===== config.mk =====
export PLATFORM = asap7
export DESIGN_NAME = word_enc_dec
export DESIGN_NICKNAME = d
export VERILOG_FILES = /design/src/rtl/word_cipher_pkg.sv /design/src/rtl/decryptor.sv /design/src/rtl/encryptor.sv /design/src/rtl/word_enc_dec.sv
export SDC_FILE = /design/constraint.sdc
export NUM_CORES = 1
export LEC_CHECK = 0
export BUFFER_PORTS_ARGS = -buffer_cell BUFx2_ASAP7_75t_R
export CAP_MARGIN = 20
export CELL_PAD_IN_SITES_DETAIL_PLACEMENT = 0
export CELL_PAD_IN_SITES_GLOBAL_PLACEMENT = 1
export CORE_ASPECT_RATIO = 0.75
export CORE_MARGIN = 1.2
export CORE_UTILIZATION = 43
export CORNER = BC
export CTS_CLUSTER_DIAMETER = 25
export DETAILED_ROUTE_END_ITERATION = 6
export HOLD_SLACK_MARGIN = 3.0
export PLACE_DENSITY = 0.78
export SYNTH_ARGS = -nofsm -noshare
export SYNTH_HDL_FRONTEND = slang
export SYNTH_SLANG_ARGS = --single-unit

===== constraint.sdc =====
# times in ps, capacitances in fF
create_clock -name clk -period 455 [get_ports clk]
set_input_delay 68.25 -clock clk [delete_from_list [all_inputs] [get_ports clk]]
set_output_delay 68.25 -clock clk [all_outputs]
set_load 10 [all_outputs]

===== src/rtl/word_cipher_pkg.sv =====
// Shared key, Polybius-square type and lookup helpers for the word cipher pair.
// The square is built from SEC_KEY at elaboration time; only the lookups become logic.
package word_cipher_pkg;

    localparam int KEY_LEN = 7;
    localparam int MAX_KEY = 25;
    localparam logic [8*KEY_LEN-1:0] SEC_KEY = "KEYWORD";
    localparam logic [7:0] INVALID_CHAR = 8'h3F;

    typedef logic [24:0][7:0]      square_t;
    typedef logic [8*MAX_KEY-1:0]  key_t;

    // Key letters first (first character in the most significant byte), then the rest of A-Z; J folds onto I.
    function automatic square_t build_square(input key_t key, input int key_len);
        square_t     sq;
        logic [25:0] used;
        logic [7:0]  c;
        int          n;
        int          idx;
        sq   = '0;
        used = '0;
        n    = 0;
        for (int i = 0; i < MAX_KEY; i++) begin
            if (i < key_len) begin
                c = key[8*(key_len-1-i) +: 8];
                if (c == "J") c = "I";
                if (c >= "A" && c <= "Z") begin
                    idx = int'(c) - 65;
                    if (!used[idx[4:0]] && n < 25) begin
                        sq[n[4:0]]      = c;
                        used[idx[4:0]]  = 1'b1;
                        n++;
                    end
                end
            end
        end
        for (int k = 0; k < 26; k++) begin
            c = 8'(65 + k);
            if (c != "J" && !used[k[4:0]] && n < 25) begin
                sq[n[4:0]]  = c;
                used[k[4:0]] = 1'b1;
                n++;
            end
        end
        return sq;
    endfunction

    function automatic logic [7:0] char_to_code(input square_t sq, input logic [7:0] ch);
        logic [7:0] up;
        logic [7:0] code;
        up = ch;
        if (ch >= "a" && ch <= "z") up = ch - 8'd32;
        if (up == "J") up = "I";
        code = 8'd0;
        if (up >= "A" && up <= "Z") begin
            for (int p = 0; p < 25; p++) begin
                if (sq[p[4:0]] == up) code = 8'((p / 5 + 1) * 10 + (p % 5) + 1);
            end
        end
        return code;
    endfunction

    function automatic logic [7:0] code_to_char(input square_t sq, input logic [7:0] code);
        logic [7:0] tens;
        logic [7:0] units;
        int         pos;
        tens  = code / 8'd10;
        units = code % 8'd10;
        pos   = (int'(tens) - 1) * 5 + int'(units) - 1;
        if (tens >= 8'd1 && tens <= 8'd5 && units >= 8'd1 && units <= 8'd5)
            return sq[pos[4:0]];
        return INVALID_CHAR;
    endfunction

endpackage


===== src/rtl/decryptor.sv =====
// Stage 2: per-code square lookup back to uppercase ASCII, '?' for unmapped codes.
module decryptor
    import word_cipher_pkg::*;
#(
    parameter int MSG_LEN = 5,
    parameter int SEC_LEN = 7
) (
    input  logic       clk,
    input  logic       rst_n,
    input  logic       in_valid,
    input  logic [7:0] text_in  [0:MSG_LEN-1],
    output logic       out_valid,
    output logic [7:0] text_out [0:MSG_LEN-1]
);

    localparam square_t SQUARE = build_square(key_t'(SEC_KEY), SEC_LEN);

    logic [7:0] letter [0:MSG_LEN-1];

    for (genvar g = 0; g < MSG_LEN; g++) begin : g_lookup
        assign letter[g] = code_to_char(SQUARE, text_in[g]);
    end

    always_ff @(posedge clk or negedge rst_n) begin
        if (!rst_n) begin
            out_valid <= 1'b0;
            for (int i = 0; i < MSG_LEN; i++) text_out[i] <= 8'd0;
        end else begin
            out_valid <= in_valid;
            if (in_valid) begin
                for (int i = 0; i < MSG_LEN; i++) text_out[i] <= letter[i];
            end
        end
    end

endmodule


===== src/rtl/encryptor.sv =====
// Stage 1: per-character letter-to-code lookup into one register stage.
module encryptor
    import word_cipher_pkg::*;
#(
    parameter int MSG_LEN = 5,
    parameter int SEC_LEN = 7
) (
    input  logic       clk,
    input  logic       rst_n,
    input  logic       in_valid,
    input  logic [7:0] text_in  [0:MSG_LEN-1],
    output logic       out_valid,
    output logic [7:0] text_out [0:MSG_LEN-1]
);

    localparam square_t SQUARE = build_square(key_t'(SEC_KEY), SEC_LEN);

    logic [7:0] code [0:MSG_LEN-1];

    for (genvar g = 0; g < MSG_LEN; g++) begin : g_lookup
        assign code[g] = char_to_code(SQUARE, text_in[g]);
    end

    always_ff @(posedge clk or negedge rst_n) begin
        if (!rst_n) begin
            out_valid <= 1'b0;
            for (int i = 0; i < MSG_LEN; i++) text_out[i] <= 8'd0;
        end else begin
            out_valid <= in_valid;
            if (in_valid) begin
                for (int i = 0; i < MSG_LEN; i++) text_out[i] <= code[i];
            end
        end
    end

endmodule


===== src/rtl/word_enc_dec.sv =====
// Encrypt-then-decrypt loopback: two registered stages, one message per cycle.
module word_enc_dec #(
    parameter int MSG_LEN = 5,
    parameter int SEC_LEN = 7
) (
    input  logic       clk,
    input  logic       rst_n,
    input  logic       in_valid,
    input  logic [7:0] text_in  [0:MSG_LEN-1],
    output logic       enc_valid,
    output logic [7:0] enc_text [0:MSG_LEN-1],
    output logic       dec_valid,
    output logic [7:0] dec_text [0:MSG_LEN-1]
);

    encryptor #(.MSG_LEN(MSG_LEN), .SEC_LEN(SEC_LEN)) u_encryptor (
        .clk       (clk),
        .rst_n     (rst_n),
        .in_valid  (in_valid),
        .text_in   (text_in),
        .out_valid (enc_valid),
        .text_out  (enc_text)
    );

    decryptor #(.MSG_LEN(MSG_LEN), .SEC_LEN(SEC_LEN)) u_decryptor (
        .clk       (clk),
        .rst_n     (rst_n),
        .in_valid  (enc_valid),
        .text_in   (enc_text),
        .out_valid (dec_valid),
        .text_out  (dec_text)
    );

endmodule


=== Word-level counts from Yosys, hierarchy flattened ===
Memories as Yosys holds them, arrays and structs flattened.
Cells that the tools add are included.

* Register bits after elaboration: 82
* Memory bits (read-only): 1280
* Input port bits: 43
* Output and inout port bits: 82
* Word-level logic and storage cells: 412
* Memories: 5

* Add/subtract/negate cells: 20
* $mul: 5
* Divide/modulo/power cells: 10
* $lt $le $gt $ge: 45
* Equal/unequal tests: 130
* Multiplexer cells: 160
* Reductions and logical operators: 25

{| class="wikitable"
|+ Memory list
! memory !! depth !! width !! read ports !! clocked after memory_dff !! write ports !! RTL line !! RTL
|-
| (no name shown) || 32 || 8 || 1 || 0 || 0 || word_cipher_pkg.sv:71 || <nowiki>return sq[pos[4:0]];</nowiki>
|-
| (no name shown) || 32 || 8 || 1 || 0 || 0 || word_cipher_pkg.sv:71 ||
|-
| (no name shown) || 32 || 8 || 1 || 0 || 0 || word_cipher_pkg.sv:71 ||
|-
| (no name shown) || 32 || 8 || 1 || 0 || 0 || word_cipher_pkg.sv:71 ||
|-
| (no name shown) || 32 || 8 || 1 || 0 || 0 || word_cipher_pkg.sv:71 ||
|}

{| class="wikitable"
|+ Operators with widths
! cell !! number
|-
| == test 7 x 8 -> 1 bit (first input constant) || 125
|-
| two-way mux 6 bit || 70
|-
| two-way mux 8 bit || 30
|-
| multiplier 32 x 4 -> 5 bit (second input constant) || 5
|-
| two-way mux 5 bit || 30
|-
| two-way mux 4 bit || 25
|-
| >= comparator 8 x 1 -> 1 bit (second input constant) || 10
|-
| >= comparator 8 x 7 -> 1 bit (second input constant) || 10
|-
| less-or-equal comparator 8 x 3 -> 1 bit (second input constant) || 10
|-
| less-or-equal comparator 8 x 7 -> 1 bit (second input constant) || 10
|-
| subtractor 8 x 1 -> 9 bit (second input constant) || 5
|-
| divider 8 x 4 -> 8 bit (second input constant) || 5
|-
| == test 8 x 7 -> 1 bit (second input constant) || 5
|-
| remainder unit 8 x 4 -> 8 bit (second input constant) || 5
|-
| subtractor 8 x 6 -> 8 bit (second input constant) || 5
|-
| < comparator 5 x 6 -> 1 bit (second input constant) || 5
|-
| adder 5 bit || 5
|-
| logical AND 1 bit || 25
|-
| subtractor 5 x 2 -> 5 bit (second input constant) || 5
|-
| two-way mux 1 bit || 5
|}

=== Logic depth before layout (Yosys ltp) ===
Gate-level depths: netlist (run 1).

* Depth in word-level cells: 32
* Depth in mapped cells: 21
* Depth with buffers taken out: 19

=== Modules after synthesis ===
Synthesis (run 1) repeated with hierarchy kept, for this count alone.

* Cell total of the unflattened synthesis: 1875
* Area, all modules: 210.871 um^2

{| class="wikitable"
|+ By module, submodules not included
! module !! times used !! cells each !! area each (um^2) !! seq. area each (um^2)
|-
| decryptor || 1 || 1323 || 150.028 || 13.647
|-
| encryptor || 1 || 552 || 60.842 || 11.751
|}

=== Worst setup path after synthesis (run 1) ===
Ideal clock, no wire load.

* Path kind: register to register
* From: reg u_encryptor.text_out[12] in the netlist's numbering
* To: reg u_decryptor.text_out[11] in the netlist's numbering
* Setup time: 14.7 ps
* Arrival time: 490.8 ps
* Required time: 440.3 ps
* Slack: -50.5 ps
* Cell stages (with the launch flop): 21
* Buffers on the path: 4
* Clock period less this slack: 505.5 ps
* Path through: DFFASRHQNx1 > INVx2 > AND2x2 > OA21x2 > OA21x2 > INVx2 > BUFx6f > FAx1 > BUFx2 > BUFx2 > AO21x1 > NAND2x1 > OA21x2 > FAx1 > BUFx2 > AND2x2 > AO21x1 > AO21x1 > OR4x1 > AO32x1 > INVx1

* Word-level cells in the longest chain between the ends: 9
* Elaborated cells between the ends (all ways): 18
* Those cells by class: add/sub (3); mul (1); div (2); order compare (4); mux (4); reduce/logical (3); memory (1)

{| class="wikitable"
|+ RTL lines
! item !! RTL line !! RTL
|-
| start: declaration || encryptor.sv:13 || <nowiki>output logic [7:0] text_out [0:MSG_LEN-1]</nowiki>
|-
| divider 8 x 4 -> 8 bit || word_cipher_pkg.sv:67 || <nowiki>tens = code / 8'd10;</nowiki>
|-
| subtractor 8 x 1 -> 9 bit || word_cipher_pkg.sv:69 || <nowiki>pos = (int'(tens) - 1) * 5 + int'(units) - 1;</nowiki>
|-
| multiplier 32 x 4 -> 5 bit || word_cipher_pkg.sv:69 ||
|-
| adder 5 bit || word_cipher_pkg.sv:69 ||
|-
| subtractor 5 x 2 -> 5 bit || word_cipher_pkg.sv:69 ||
|-
| memory read (32 x 8 bit) || n/a ||
|-
| two-way mux 8 bit (implied by the code) || word_cipher_pkg.sv:71 ||
|-
| two-way mux 8 bit || word_cipher_pkg.sv:70 || <nowiki>if (tens >= 8'd1 && tens <= 8'd5 && units >= 8'd1 && units <= 8'd5)</nowiki>
|-
| two-way mux 8 bit (*) || word_cipher_pkg.sv:72 || <nowiki>return INVALID_CHAR;</nowiki>
|-
| end: declaration || decryptor.sv:13 || <nowiki>output logic [7:0] text_out [0:MSG_LEN-1]</nowiki>
|}

Mark *: on every way between the ends. The rest lies on a longest branch, timed or not. The select of a mux whose other input is x is not followed.
A chain may end at the register's enable or synchronous reset.

=== Worst setup path after layout (run 1) ===
* From: reg u_encryptor.text_out[10] in the netlist's numbering
* To: reg u_decryptor.text_out[10] in the netlist's numbering

Same word-level chain as after synthesis.

==> results of run 1 <==
## final cells by class
cell class | instances | area (um^2)
Multi-Input combinational cell | 1101 | 118.1
Tap cell | 122 | 3.558
Sequential cell | 67 | 25.40
Tie cell | 82 | 3.587
Inverter | 139 | 6.619
Clock buffer | 9 | 1.575
Timing Repair Buffer | 226 | 18.94
Fill cell | 1954 | 187.5
Clock inverter | 7 | 1.108
## per-layer routing
| layer | part of all wire (%) | GRT usage [%] | vias to the layer above |
|---|---|---|---|
| M1 | - | - | 5462 |
| M2 | 42 | 24.99 | 7611 |
| M3 | 46 | 17.03 | 926 |
| M4 | 10 | 2.310 | 102 |
| M5 | 2.1 | 1.478 | 0 |
| M6 | 0 | 0 | 0 |
| M7 | 0 | 0 | - |
## worst max-delay path, delay by kind of cell, from the launching register on
family / cells / cell delay (ps)
fa+ha+maj: 2 / 78
compound gates: 6 / 103
simple gates: 6 / 138
flops: 1 / 48
buf+inv: 4 / 68
## metrics by stage
| stage | hold slack (ps) | instances |
|---|---|---|
| floorplan | 37.28 | 1529 |
| global placement | 38.73 | 1711 |
| detailed placement | 39.18 | 1711 |
| CTS | 39.38 | 1738 |
| global route | 40.42 | 1753 |
| finish | 39.18 | 1753 |
## where the power goes
part | internal, uW | switching, uW
clock network | 101 | 107
registers | 269 | 38.8
logic | 968 | 1100
total | 1340 | 1240
## synth_stat cells (15+ instances only)
cell type | number | area (um^2)
AO21x1 | 146 | 12.77
INVx1 | 123 | 5.380
BUFx2 | 112 | 8.165
OA21x2 | 106 | 10.82
NAND2x1 | 91 | 7.961
AND2x2 | 90 | 7.873
OR3x1 | 90 | 7.873
AND3x1 | 82 | 7.173
DFFASRHQNx1 | 67 | 25.40
OA211x2 | 58 | 6.765
NOR2x1 | 45 | 3.937
OR4x1 | 43 | 4.389
XNOR2x2 | 39 | 6.255
AOI21x1 | 38 | 4.432
AO32x1 | 31 | 3.616
OAI21x1 | 31 | 3.616
AND4x1 | 26 | 2.654
AO221x1 | 20 | 2.916
BUFx3 | 17 | 1.487
OR2x2 | 17 | 1.487
XOR2x2 | 17 | 2.726
MAJx2 | 15 | 1.968
## worst paths after layout
check | from | to | slack, ps | cells past startpoint
hold reg to reg | u_decryptor.text_out[8] | u_decryptor.text_out[8] | 39 | 1
setup reg to reg | u_encryptor.text_out[10] | u_decryptor.text_out[10] | 0.7 | 18
max in group asynchronous | rst_n | u_encryptor.text_out[26] | 304 | 2
hold / removal | u_decryptor.text_out[8] | u_decryptor.text_out[8] | 39 | 1
setup / recovery | u_encryptor.text_out[10] | u_decryptor.text_out[10] | 0.7 | 18
min in group asynchronous | rst_n | u_decryptor.text_out[3] | 45 | 1
## flip-flops by register name, indices dropped and copies added (netlist names)
register	count
u_encryptor.text_out	30
u_encryptor.out_valid	1
u_decryptor.text_out	35
u_decryptor.out_valid	1
## cell families after synthesis
group,Yosys count
xor+xnor,62
flops,67
compound gates,506
fa+ha+maj,23
buf+inv,279
other cells,2
simple gates,510
## what timing repair did
item	4_1_cts	5_1_grt
resized for setup	1	10
endpoints found under the setup margin	10	5
setup buffers	11	15
hold buffers	0	0
pin swaps	3	7
==> impl_table.tex, run 1 <==
\begin{tabular}{lr}
\hline
Metric & Value \\
\hline
\multicolumn{2}{l}{\textbf{Clock tree}} \\
Clock Sink Count & 67 \\
Inserted Clock Buffers & 9 \\
Max Root-Sink Buffers & 2 \\
H-Tree Depth & 3 \\
Clock tree root driver cell & BUFx8 \\
Clk pin slew, worst setup/hold paths & 13 ps \\
Clock tree from TritonCTS & built \\
Insertion delay of the later-clocked pin in the worst-skew pair & 45 ps \\
\multicolumn{2}{l}{\textbf{Placement}} \\
Post-Place Setup Slack & -35.19 ps \\
Input/output buffers & 109 \\
Last weighted congestion value of the routability-driven placer & 0.5800 \\
Area after detailed placement & 173.5 um\^{}2 \\
Estimated wirelength of the detail-placed design & 2831 um \\
\multicolumn{2}{l}{\textbf{Critical path}} \\
Most numerous cell on the critical path & OA21x2 \\
Kind of start point of the critical path & flop \\
Cell Chain, Critical Path & INVx2, AND2x2, OR4x1, OA21x2, OA21x2, FAx1, INVx1, AND3x1, AO21x1, NAND2x1, OA21x2, FAx1, BUFx3, BUFx4f, OA211x2, OR5x1, OR4x1, AOI22x1 \\
CP max stage cell & DFFASRHQNx1 \\
Delay of the slowest cell on the worst path & 48 ps \\
CP Data Arrival Time & 482 ps \\
CP required & 483 ps \\
WS Path Type & flop to flop \\
CP endpoint kind & flop \\
Highest net fanout along the worst path & 6 \\
\multicolumn{2}{l}{\textbf{Timing}} \\
Unrepaired setup endpoints after global routing & true \\
Max-slew violation total from the final report & 0 \\
Clock Skews & 3.042 ps \\
Slack of the critical path & 0.6934 ps \\
Max frequency & 2201 MHz \\
Setup-violating endpoint count in the final report & 0 \\
Number of hold violations in the final report & 0 \\
Time the final worst path needs with I/O delays and setup & 454.3 ps \\
Setup TNS Final & 0 ps \\
Share of the clock period used by the worst path after layout & 99.85\% \\
Relative max-transition margin & 41.08\% \\
Actual slew at the worst max-slew pin & 188.5 ps \\
\multicolumn{2}{l}{\textbf{Drt}} \\
Routed wire length & 3782 um \\
Total vias in the final route & 14,101 \\
Post-detailed-route DRC marker count & 0 \\
Number of nets with antenna violations after routing & 0 \\
Via-per-instance ratio & 8.044 \\
M3 Routed Length & 1724 um \\
Routed length per placed instance & 2.157 um \\
Drt first pass iters & 5 \\
Amount of wire on M4 after detailed routing & 380 um \\
Routed length on M2 & 1598 um \\
Initial detailed-routing violation count & 503 \\
\multicolumn{2}{l}{\textbf{Logic synthesis}} \\
Xor-xnor portion of the synthesized cell area & 6.236\% \\
Main combinational cell family by area after synthesis & compound AO/OA/AOI/OAI gates \\
Synthesis-stage register bit count & 67 \\
Compound-cell area share of the yosys netlist & 35.77\% \\
Main synth FF type & DFFASRHQNx1 \\
Syn Area/Cell & 0.1110 um\^{}2 \\
Proportion of synthesized chip area in sequential cells & 15.79\% \\
Ys async rst share & 100.0\% \\
Post-synthesis simple-gate area fraction & 29.01\% \\
Number of standard cells after synthesis & 1,449 \\
Yosys cell types & 51 \\
Adder-cell share of the synthesized area & 2.239\% \\
Warnings, synthesis & 1 \\
Summed instance area of the synthesized netlist & 160.9 um\^{}2 \\
\multicolumn{2}{l}{\textbf{Layout}} \\
Most common cell after layout, fill and taps aside & AO21x1 \\
Summed area of non-filler cells in the final layout & 178.9 um\^{}2 \\
Commonest cells after routing, fill and taps aside & AO21x1 (145), INVx1 (118), BUFx2 (109) \\
Final-stage net count & 1,677 \\
Share of post-route cells with drive strength above 1 & 39.18\% \\
Number of antenna repair diodes & 0 \\
Utilization after layout & 48.82\% \\
Post-synthesis to final-layout area growth & 11.20\% \\
\multicolumn{2}{l}{\textbf{Floorplanning}} \\
Die Ht & 19.15 um \\
Die Area & 473.6 um\^{}2 \\
Initial standard-cell utilization of the core & 43.90\% \\
Core ar. & 366.4 um\^{}2 \\
Count of boundary I/O pins & 125 \\
Total number of placement rows & 61 \\
Overall die width & 24.73 um \\
\multicolumn{2}{l}{\textbf{Run}} \\
\# Max-Cap Violations & 0 \\
\multicolumn{2}{l}{\textbf{Global routing}} \\
Number of global-route vias before repair & 12,147 \\
GRT Overall Usage & 9.373\% \\
Maximum number of pins on one net before global-route repair & 50 \\
Grt ovf & 0 \\
Global-route wire length before repair & 6027 um \\
\multicolumn{2}{l}{\textbf{Pwr}} \\
Total power of the final layout & 2582 uW \\
Max IR drop VDD & 0.004703 V \\
Power density over the cells & 14,430 nW/um\^{}2 \\
Leak & 0.1112 uW \\
\multicolumn{2}{l}{\textbf{Outcome}} \\
Status & complete, no violations \\
\multicolumn{2}{l}{\textbf{Hold path}} \\
Tightest Hold Check Type & flop to flop \\
\hline
\end{tabular}
(Power assumes the default switching activity.)
==> run 2, diff against run 1 <==
- GPL_TIMING_DRIVEN: default -> 0
==> impl_table.tex, run 2 (synthesized netlist as in run 1, its figures left out) <==
\begin{tabular}{lr}
\hline
Metric & Value \\
\hline
\multicolumn{2}{l}{\textbf{Global routing}} \\
Grt ovf & 0 \\
Maximum number of pins on one net before global-route repair & 68 \\
GRT Overall Usage & 10.12\% \\
M4 Use GR & 2.408\% \\
M2 Track Usage GR & 26.84\% \\
Global-route wire length before repair & 6418 um \\
Number of global-route vias before repair & 12,560 \\
M3 Track Usage GR & 18.53\% \\
Most congested layer reported by global routing & M2 \\
\multicolumn{2}{l}{\textbf{Hold path}} \\
Tightest Hold Check Type & primary input to flop \\
Number of instances on the worst hold path & 1 \\
\multicolumn{2}{l}{\textbf{Critical path}} \\
R2R cell count & 20 \\
CP required & 484 ps \\
Kind of start point of the critical path & flop \\
CP max stage cell & DFFASRHQNx1 \\
Highest net fanout along the worst path & 5 \\
Worst r2r dst & u\_decryptor.text\_out[11] \\
Delay of the slowest cell on the worst path & 57 ps \\
CP endpoint kind & flop \\
Cell Chain, Critical Path & BUFx6f, AND2x4, OR4x1, OA21x2, OA21x2, FAx1, INVx1, AND3x4, AO21x1, NAND2x1, OA21x2, FAx1, BUFx3, BUFx6f, XOR2x2, NOR2x1, AO21x1, OR4x1, AO32x1, INVx1 \\
CP bufs+invs & 5 \\
CP Data Arrival Time & 498 ps \\
Most numerous cell on the critical path & OA21x2 \\
Crit path from & u\_encryptor.text\_out[12] \\
Reg-to-reg setup timing slack & -14 ps \\
Logic depth of the worst setup path including buffers & 20 \\
Startpoint of the worst-slack reg-to-reg timing path & u\_encryptor.text\_out[12] \\
WS Path Type & flop to flop \\
Cell family with most CP delay & compound AO/OA/AOI/OAI gates \\
Last element of the critical path & u\_decryptor.text\_out[11] \\
\multicolumn{2}{l}{\textbf{Drt}} \\
Via-per-instance ratio & 8.128 \\
Post-detailed-route DRC marker count & 0 \\
Drt first pass iters & 4 \\
Total vias in the final route & 14,761 \\
Number of nets with antenna violations after routing & 0 \\
Routed wire length & 4113 um \\
Routed length per placed instance & 2.265 um \\
Initial detailed-routing violation count & 409 \\
\multicolumn{2}{l}{\textbf{Pwr}} \\
Net switching share of the total power & 47.30\% \\
Power density over the cells & 14,590 nW/um\^{}2 \\
Internal Pwr Total & 1416 uW \\
Max IR drop VDD & 0.005345 V \\
Power share of the combinational group & 80.5\% \\
Net switching power & 1272 uW \\
Leak & 0.1153 uW \\
Share of total power in the clock network & 8.3\% \\
Power share of the sequential group & 11.2\% \\
\multicolumn{2}{l}{\textbf{Outcome}} \\
Violated checks & setup timing \\
Status & finished, violations left \\
\multicolumn{2}{l}{\textbf{Layout}} \\
Share of post-route cells with drive strength above 1 & 41.62\% \\
Summed area of non-filler cells in the final layout & 184.3 um\^{}2 \\
Most common cell after layout, fill and taps aside & BUFx2 \\
Number of antenna repair diodes & 0 \\
Commonest cells after routing, fill and taps aside & BUFx2 (201), AO21x1 (144), INVx1 (117) \\
Post-synthesis to final-layout area growth & 14.55\% \\
Max reg flops & 35 \\
Biggest registers after layout & u\_decryptor.text\_out x35, u\_encryptor.text\_out x30 \\
Final-stage net count & 1,740 \\
Largest register by flop count & u\_decryptor.text\_out \\
Fillers & 2,013 \\
\multicolumn{2}{l}{\textbf{Timing}} \\
Clock Skews & 2.252 ps \\
Setup-violating endpoint count in the final report & 4 \\
Max frequency & 2131 MHz \\
Actual slew at the worst max-slew pin & 133.5 ps \\
Unrepaired setup endpoints after global routing & true \\
Share of the clock period used by the worst path after layout & 103.1\% \\
Relative max-transition margin & 58.28\% \\
Number of hold violations in the final report & 0 \\
Time the final worst path needs with I/O delays and setup & 469.3 ps \\
Max-slew violation total from the final report & 0 \\
Slack of the critical path & -14.26 ps \\
\multicolumn{2}{l}{\textbf{Clock tree}} \\
Insertion delay of the later-clocked pin in the worst-skew pair & 43 ps \\
Clock Sink Count & 67 \\
Inserted Clock Buffers & 9 \\
Number of hold-repair buffers added at the cts stage & 0 \\
Clk pin slew, worst setup/hold paths & 12 ps \\
Max Root-Sink Buffers & 2 \\
Clock tree root driver cell & BUFx8 \\
Clock tree from TritonCTS & built \\
H-Tree Depth & 3 \\
\multicolumn{2}{l}{\textbf{Placement}} \\
Last weighted congestion value of the routability-driven placer & 0.5904 \\
Post-Place Setup Slack & -66.87 ps \\
Input/output buffers & 103 \\
Estimated wirelength of the detail-placed design & 3092 um \\
Area after detailed placement & 176.0 um\^{}2 \\
\multicolumn{2}{l}{\textbf{Floorplanning}} \\
Die Ht & 19.15 um \\
Die Area & 473.6 um\^{}2 \\
Overall die width & 24.73 um \\
Initial standard-cell utilization of the core & 43.90\% \\
Total number of placement rows & 61 \\
Core ar. & 366.4 um\^{}2 \\
Count of boundary I/O pins & 125 \\
\multicolumn{2}{l}{\textbf{Run}} \\
\# Max-Cap Violations & 0 \\
\hline
\end{tabular}
run 2: routing by layer:
| metal | wire (um) | vias up |
|---|---|---|
| M7 | 0 | - |
| M6 | 0 | 0 |
| M5 | 96 | 2 |
| M4 | 454 | 118 |
| M3 | 1877 | 1128 |
| M2 | 1685 | 7923 |
| M1 | - | 5590 |
run 2: per-stage QoR:
step / util, % / power, uW / hold WS, ps / std cells / TNS (ps)
4_1_cts: 49.75 / 2616 / 25.42 / 1800 / -24.81
2_1_floorplan: - / 2029 / 37.28 / 1529 / -101.4
5_1_grt: 50.29 / 2780 / 25.81 / 1816 / -96.26
3_5_place_dp: 48.03 / 2260 / 39.18 / 1754 / -421.9
3_3_place_gp: 48.03 / 2256 / 38.72 / 1754 / -407.1
6_report: 50.29 / 2688 / 28.45 / 1816 / -39.44
run 2: layout make-up:
type                       instances  area (um^2)  area share [%]
multi-input combinational       1101        118.3           64.20
sequential                        67        25.40           13.78
buffer                           139        12.13           6.583
timing repair buffer             150        11.93           6.473
inverter                         139        6.692           3.632
tie                               82        3.587           1.947
tap                              122        3.558           1.931
clock buffer                      12        2.114           1.147
clock inverter                     4       0.5686          0.3086
run 2: power by group through the flow:
stage               clock (uW)  sequential (uW)  combinational, uW
finish                     222              302               2160
detailed placement           0              307               1950
global placement             0              307               1950
CTS                        227              303               2090
global route               234              305               2240
floorplan                    0              301               1730
run 2: what timing repair did:
| action | CTS | global route |
|---|---|---|
| gates resized for setup | 26 | 16 |
| gates cloned | 2 | 0 |
| setup buffers | 28 | 16 |
| setup endpoints to repair | 14 | 12 |
| pin swaps | 11 | 22 |
run 2: worst min path at each step:
stage,start,to,slack (ps)
after floorplan,u_decryptor.text_out[2],u_decryptor.text_out[2],37
after global placement,u_decryptor.text_out[8],u_decryptor.text_out[8],39
after detailed placement,u_decryptor.text_out[8],u_decryptor.text_out[8],39
after CTS,in_valid,u_encryptor.out_valid,25
after global routing,in_valid,u_encryptor.out_valid,26
final,in_valid,u_encryptor.out_valid,28
==> run 3, diff against run 2 <==
- ABC_AREA: default -> 1
- CORE_UTILIZATION: 43 -> 42
==> impl_table.tex, run 3 <==
\begin{tabular}{lr}
\hline
Metric & Value \\
\hline
\multicolumn{2}{l}{\textbf{Global routing}} \\
M3 Track Usage GR & 14.93\% \\
Grt ovf & 0 \\
Most congested layer reported by global routing & M2 \\
M2 Track Usage GR & 22.45\% \\
GRT Overall Usage & 8.370\% \\
M4 Use GR & 2.302\% \\
Global-route wire length before repair & 5024 um \\
Maximum number of pins on one net before global-route repair & 68 \\
Number of global-route vias before repair & 10,492 \\
\multicolumn{2}{l}{\textbf{Floorplanning}} \\
Overall die width & 23.92 um \\
Count of boundary I/O pins & 125 \\
Core ar. & 341.5 um\^{}2 \\
Die Area & 443.3 um\^{}2 \\
Initial standard-cell utilization of the core & 42.70\% \\
Die Ht & 18.54 um \\
Total number of placement rows & 59 \\
\multicolumn{2}{l}{\textbf{Clock tree}} \\
Clock tree from TritonCTS & built \\
Clock tree root driver cell & BUFx8 \\
Clock Sink Count & 67 \\
Clk pin slew, worst setup/hold paths & 12 ps \\
Max Root-Sink Buffers & 2 \\
Inserted Clock Buffers & 9 \\
H-Tree Depth & 3 \\
Number of hold-repair buffers added at the cts stage & 0 \\
Insertion delay of the later-clocked pin in the worst-skew pair & 42 ps \\
\multicolumn{2}{l}{\textbf{Layout}} \\
Commonest cells after routing, fill and taps aside & INVx1 (198), BUFx2 (145), NAND2x1 (145) \\
Most common cell after layout, fill and taps aside & INVx1 \\
Post-synthesis to final-layout area growth & 17.98\% \\
Share of post-route cells with drive strength above 1 & 31.86\% \\
Number of antenna repair diodes & 0 \\
Max reg flops & 35 \\
Number of standard cells in the final layout excluding fillers & 1,750 \\
Biggest registers after layout & u\_decryptor.text\_out x35, u\_encryptor.text\_out x30 \\
Summed area of non-filler cells in the final layout & 172.0 um\^{}2 \\
Final-stage net count & 1,679 \\
Largest register by flop count & u\_decryptor.text\_out \\
\multicolumn{2}{l}{\textbf{Timing}} \\
Setup TNS Final & 0 ps \\
Max-slew violation total from the final report & 0 \\
Max frequency & 2241 MHz \\
Time the final worst path needs with I/O delays and setup & 446.3 ps \\
Actual slew at the worst max-slew pin & 238.5 ps \\
Slack of the critical path & 8.731 ps \\
Worst hold slack after final layout & 35.25 ps \\
Clock Skews & 2.474 ps \\
Setup-violating endpoint count in the final report & 0 \\
Relative max-transition margin & 25.46\% \\
Share of the clock period used by the worst path after layout & 98.08\% \\
Number of hold violations in the final report & 0 \\
Unrepaired setup endpoints after global routing & true \\
\multicolumn{2}{l}{\textbf{Logic synthesis}} \\
Syn Area/Cell & 0.1081 um\^{}2 \\
Leading post-synthesis cells by instance count & INVx1 (216), NAND2x1 (153), NOR2x1 (141), AOI21x1 (130), AND2x2 (94) \\
Synthesis-stage register bit count & 67 \\
Proportion of synthesized chip area in sequential cells & 17.42\% \\
Yosys cell types & 46 \\
Number of standard cells after synthesis & 1,349 \\
Synth area leader & DFFASRHQNx1 \\
Summed instance area of the synthesized netlist & 145.8 um\^{}2 \\
Warnings, synthesis & 1 \\
Area share of the largest cell type after synthesis & 17.42\% \\
Cell types occupying the most area after synthesis & DFFASRHQNx1 (17\%), AOI21x1 (10\%), NAND2x1 (9.2\%) \\
Main synth FF type & DFFASRHQNx1 \\
Most frequent cell after synthesis & INVx1 \\
Ys async rst share & 100.0\% \\
\multicolumn{2}{l}{\textbf{Placement}} \\
Placed cells & 1,646 \\
Area after detailed placement & 160.8 um\^{}2 \\
Post-Place Setup Slack & -91.25 ps \\
Last weighted congestion value of the routability-driven placer & 0.5781 \\
Input/output buffers & 99 \\
Estimated wirelength of the detail-placed design & 2532 um \\
\multicolumn{2}{l}{\textbf{Pwr}} \\
Power density over the cells & 19,440 nW/um\^{}2 \\
Max IR drop VDD & 0.008380 V \\
Leak & 0.1075 uW \\
\multicolumn{2}{l}{\textbf{Drt}} \\
Post-detailed-route DRC marker count & 0 \\
Routed wire length & 3074 um \\
Drt first pass iters & 4 \\
Amount of wire on M4 after detailed routing & 262 um \\
M3 Routed Length & 1383 um \\
Number of nets with antenna violations after routing & 0 \\
Initial detailed-routing violation count & 273 \\
Routed length on M2 & 1360 um \\
Routed length per placed instance & 1.757 um \\
Via-per-instance ratio & 6.740 \\
Total vias in the final route & 11,795 \\
\multicolumn{2}{l}{\textbf{Outcome}} \\
Status & complete, no violations \\
\multicolumn{2}{l}{\textbf{Critical path}} \\
CP endpoint kind & flop \\
Kind of start point of the critical path & flop \\
CP Data Arrival Time & 473 ps \\
WS Path Type & flop to flop \\
Highest net fanout along the worst path & 4 \\
CP required & 482 ps \\
\multicolumn{2}{l}{\textbf{Hold path}} \\
Tightest Hold Check Type & primary input to flop \\
\multicolumn{2}{l}{\textbf{Run}} \\
\# Max-Cap Violations & 0 \\
\hline
\end{tabular}
run 3: through the flow:
stage,util (%),total power (uW)
after floorplan,-,2677
after global placement,47.08,2903
after detailed placement,47.08,2921
after CTS,49.20,3268
after global routing,50.38,3493
final,50.38,3345
run 3: cell type report:
class	count	area [um^2]
fillers	1969	169.5
multi-input cells	995	106.9
flip-flops and latches	67	25.40
repair buffers	188	15.12
inverters	234	11.02
plain buffers	51	3.966
tie cells	82	3.587
well taps	118	3.441
clock buffers	15	2.595
run 3: worst max-delay path: stages (launching register included):
cell	delay, ps
DFFASRHQNx1	44
BUFx3	19
BUFx3	13
OAI21x1	12
AOI21x1	14
OAI21x1	14
NAND2x1	9
NAND3x1	17
AOI21x1	19
NAND2x2	15
XOR2x2	27
FAx1	30
BUFx3	20
NAND3x1	11
NAND2x1	17
NAND2x1	10
FAx1	23
XOR2x2	33
XOR2x2	31
NOR2x2	12
NOR2x2	15
OAI21x1	12
AOI21x1	9
run 3: where the power goes:
part | total, uW | switching [uW] | internal (uW)
sequential | 311 | 32.5 | 278
combinational | 2800 | 1740 | 1060
clock | 231 | 82.3 | 148
total | 3340 | 1850 | 1490
run 3: worst paths after layout:
path	slack, ps	depth (start not counted)	from	to
setup / recovery	9	22	u_encryptor.text_out[13]	u_decryptor.text_out[10]
hold / removal	35	1	in_valid	u_encryptor.out_valid
setup reg to reg	9	22	u_encryptor.text_out[13]	u_decryptor.text_out[10]
hold reg to reg	39	1	u_decryptor.text_out[29]	u_decryptor.text_out[29]
max in group asynchronous	335	1	rst_n	u_encryptor.text_out[0]
min in group asynchronous	68	1	rst_n	u_decryptor.text_out[11]
run 3: metal layers:
| layer | share of wire, % | vias up |
|---|---|---|
| M6 | 0 | 0 |
| M2 | 44 | 6291 |
| M3 | 45 | 536 |
| M7 | 0 | - |
| M5 | 2.2 | 0 |
| M1 | - | 4879 |
| M4 | 8.5 | 89 |
run 3: repair_timing:
| item | CTS | global route |
|---|---|---|
| endpoints found under the setup margin | 22 | 21 |
| setup buffers | 50 | 39 |
| pin swaps | 17 | 47 |
| hold endpoints to repair | 0 | 0 |
| resized for setup | 3 | 16 |
| cloned | 0 | 0 |
run 3: cells by family after synthesis:
kind of cell,share of synthesized area [%]
and+or+nand+nor,36.41
xor gates and xnor gates,5.849
other,0.05999
AOI/OAI and AO/OA,29.22
adders and majority gates,1.120
buffers and inverters,9.918
DFF,17.42
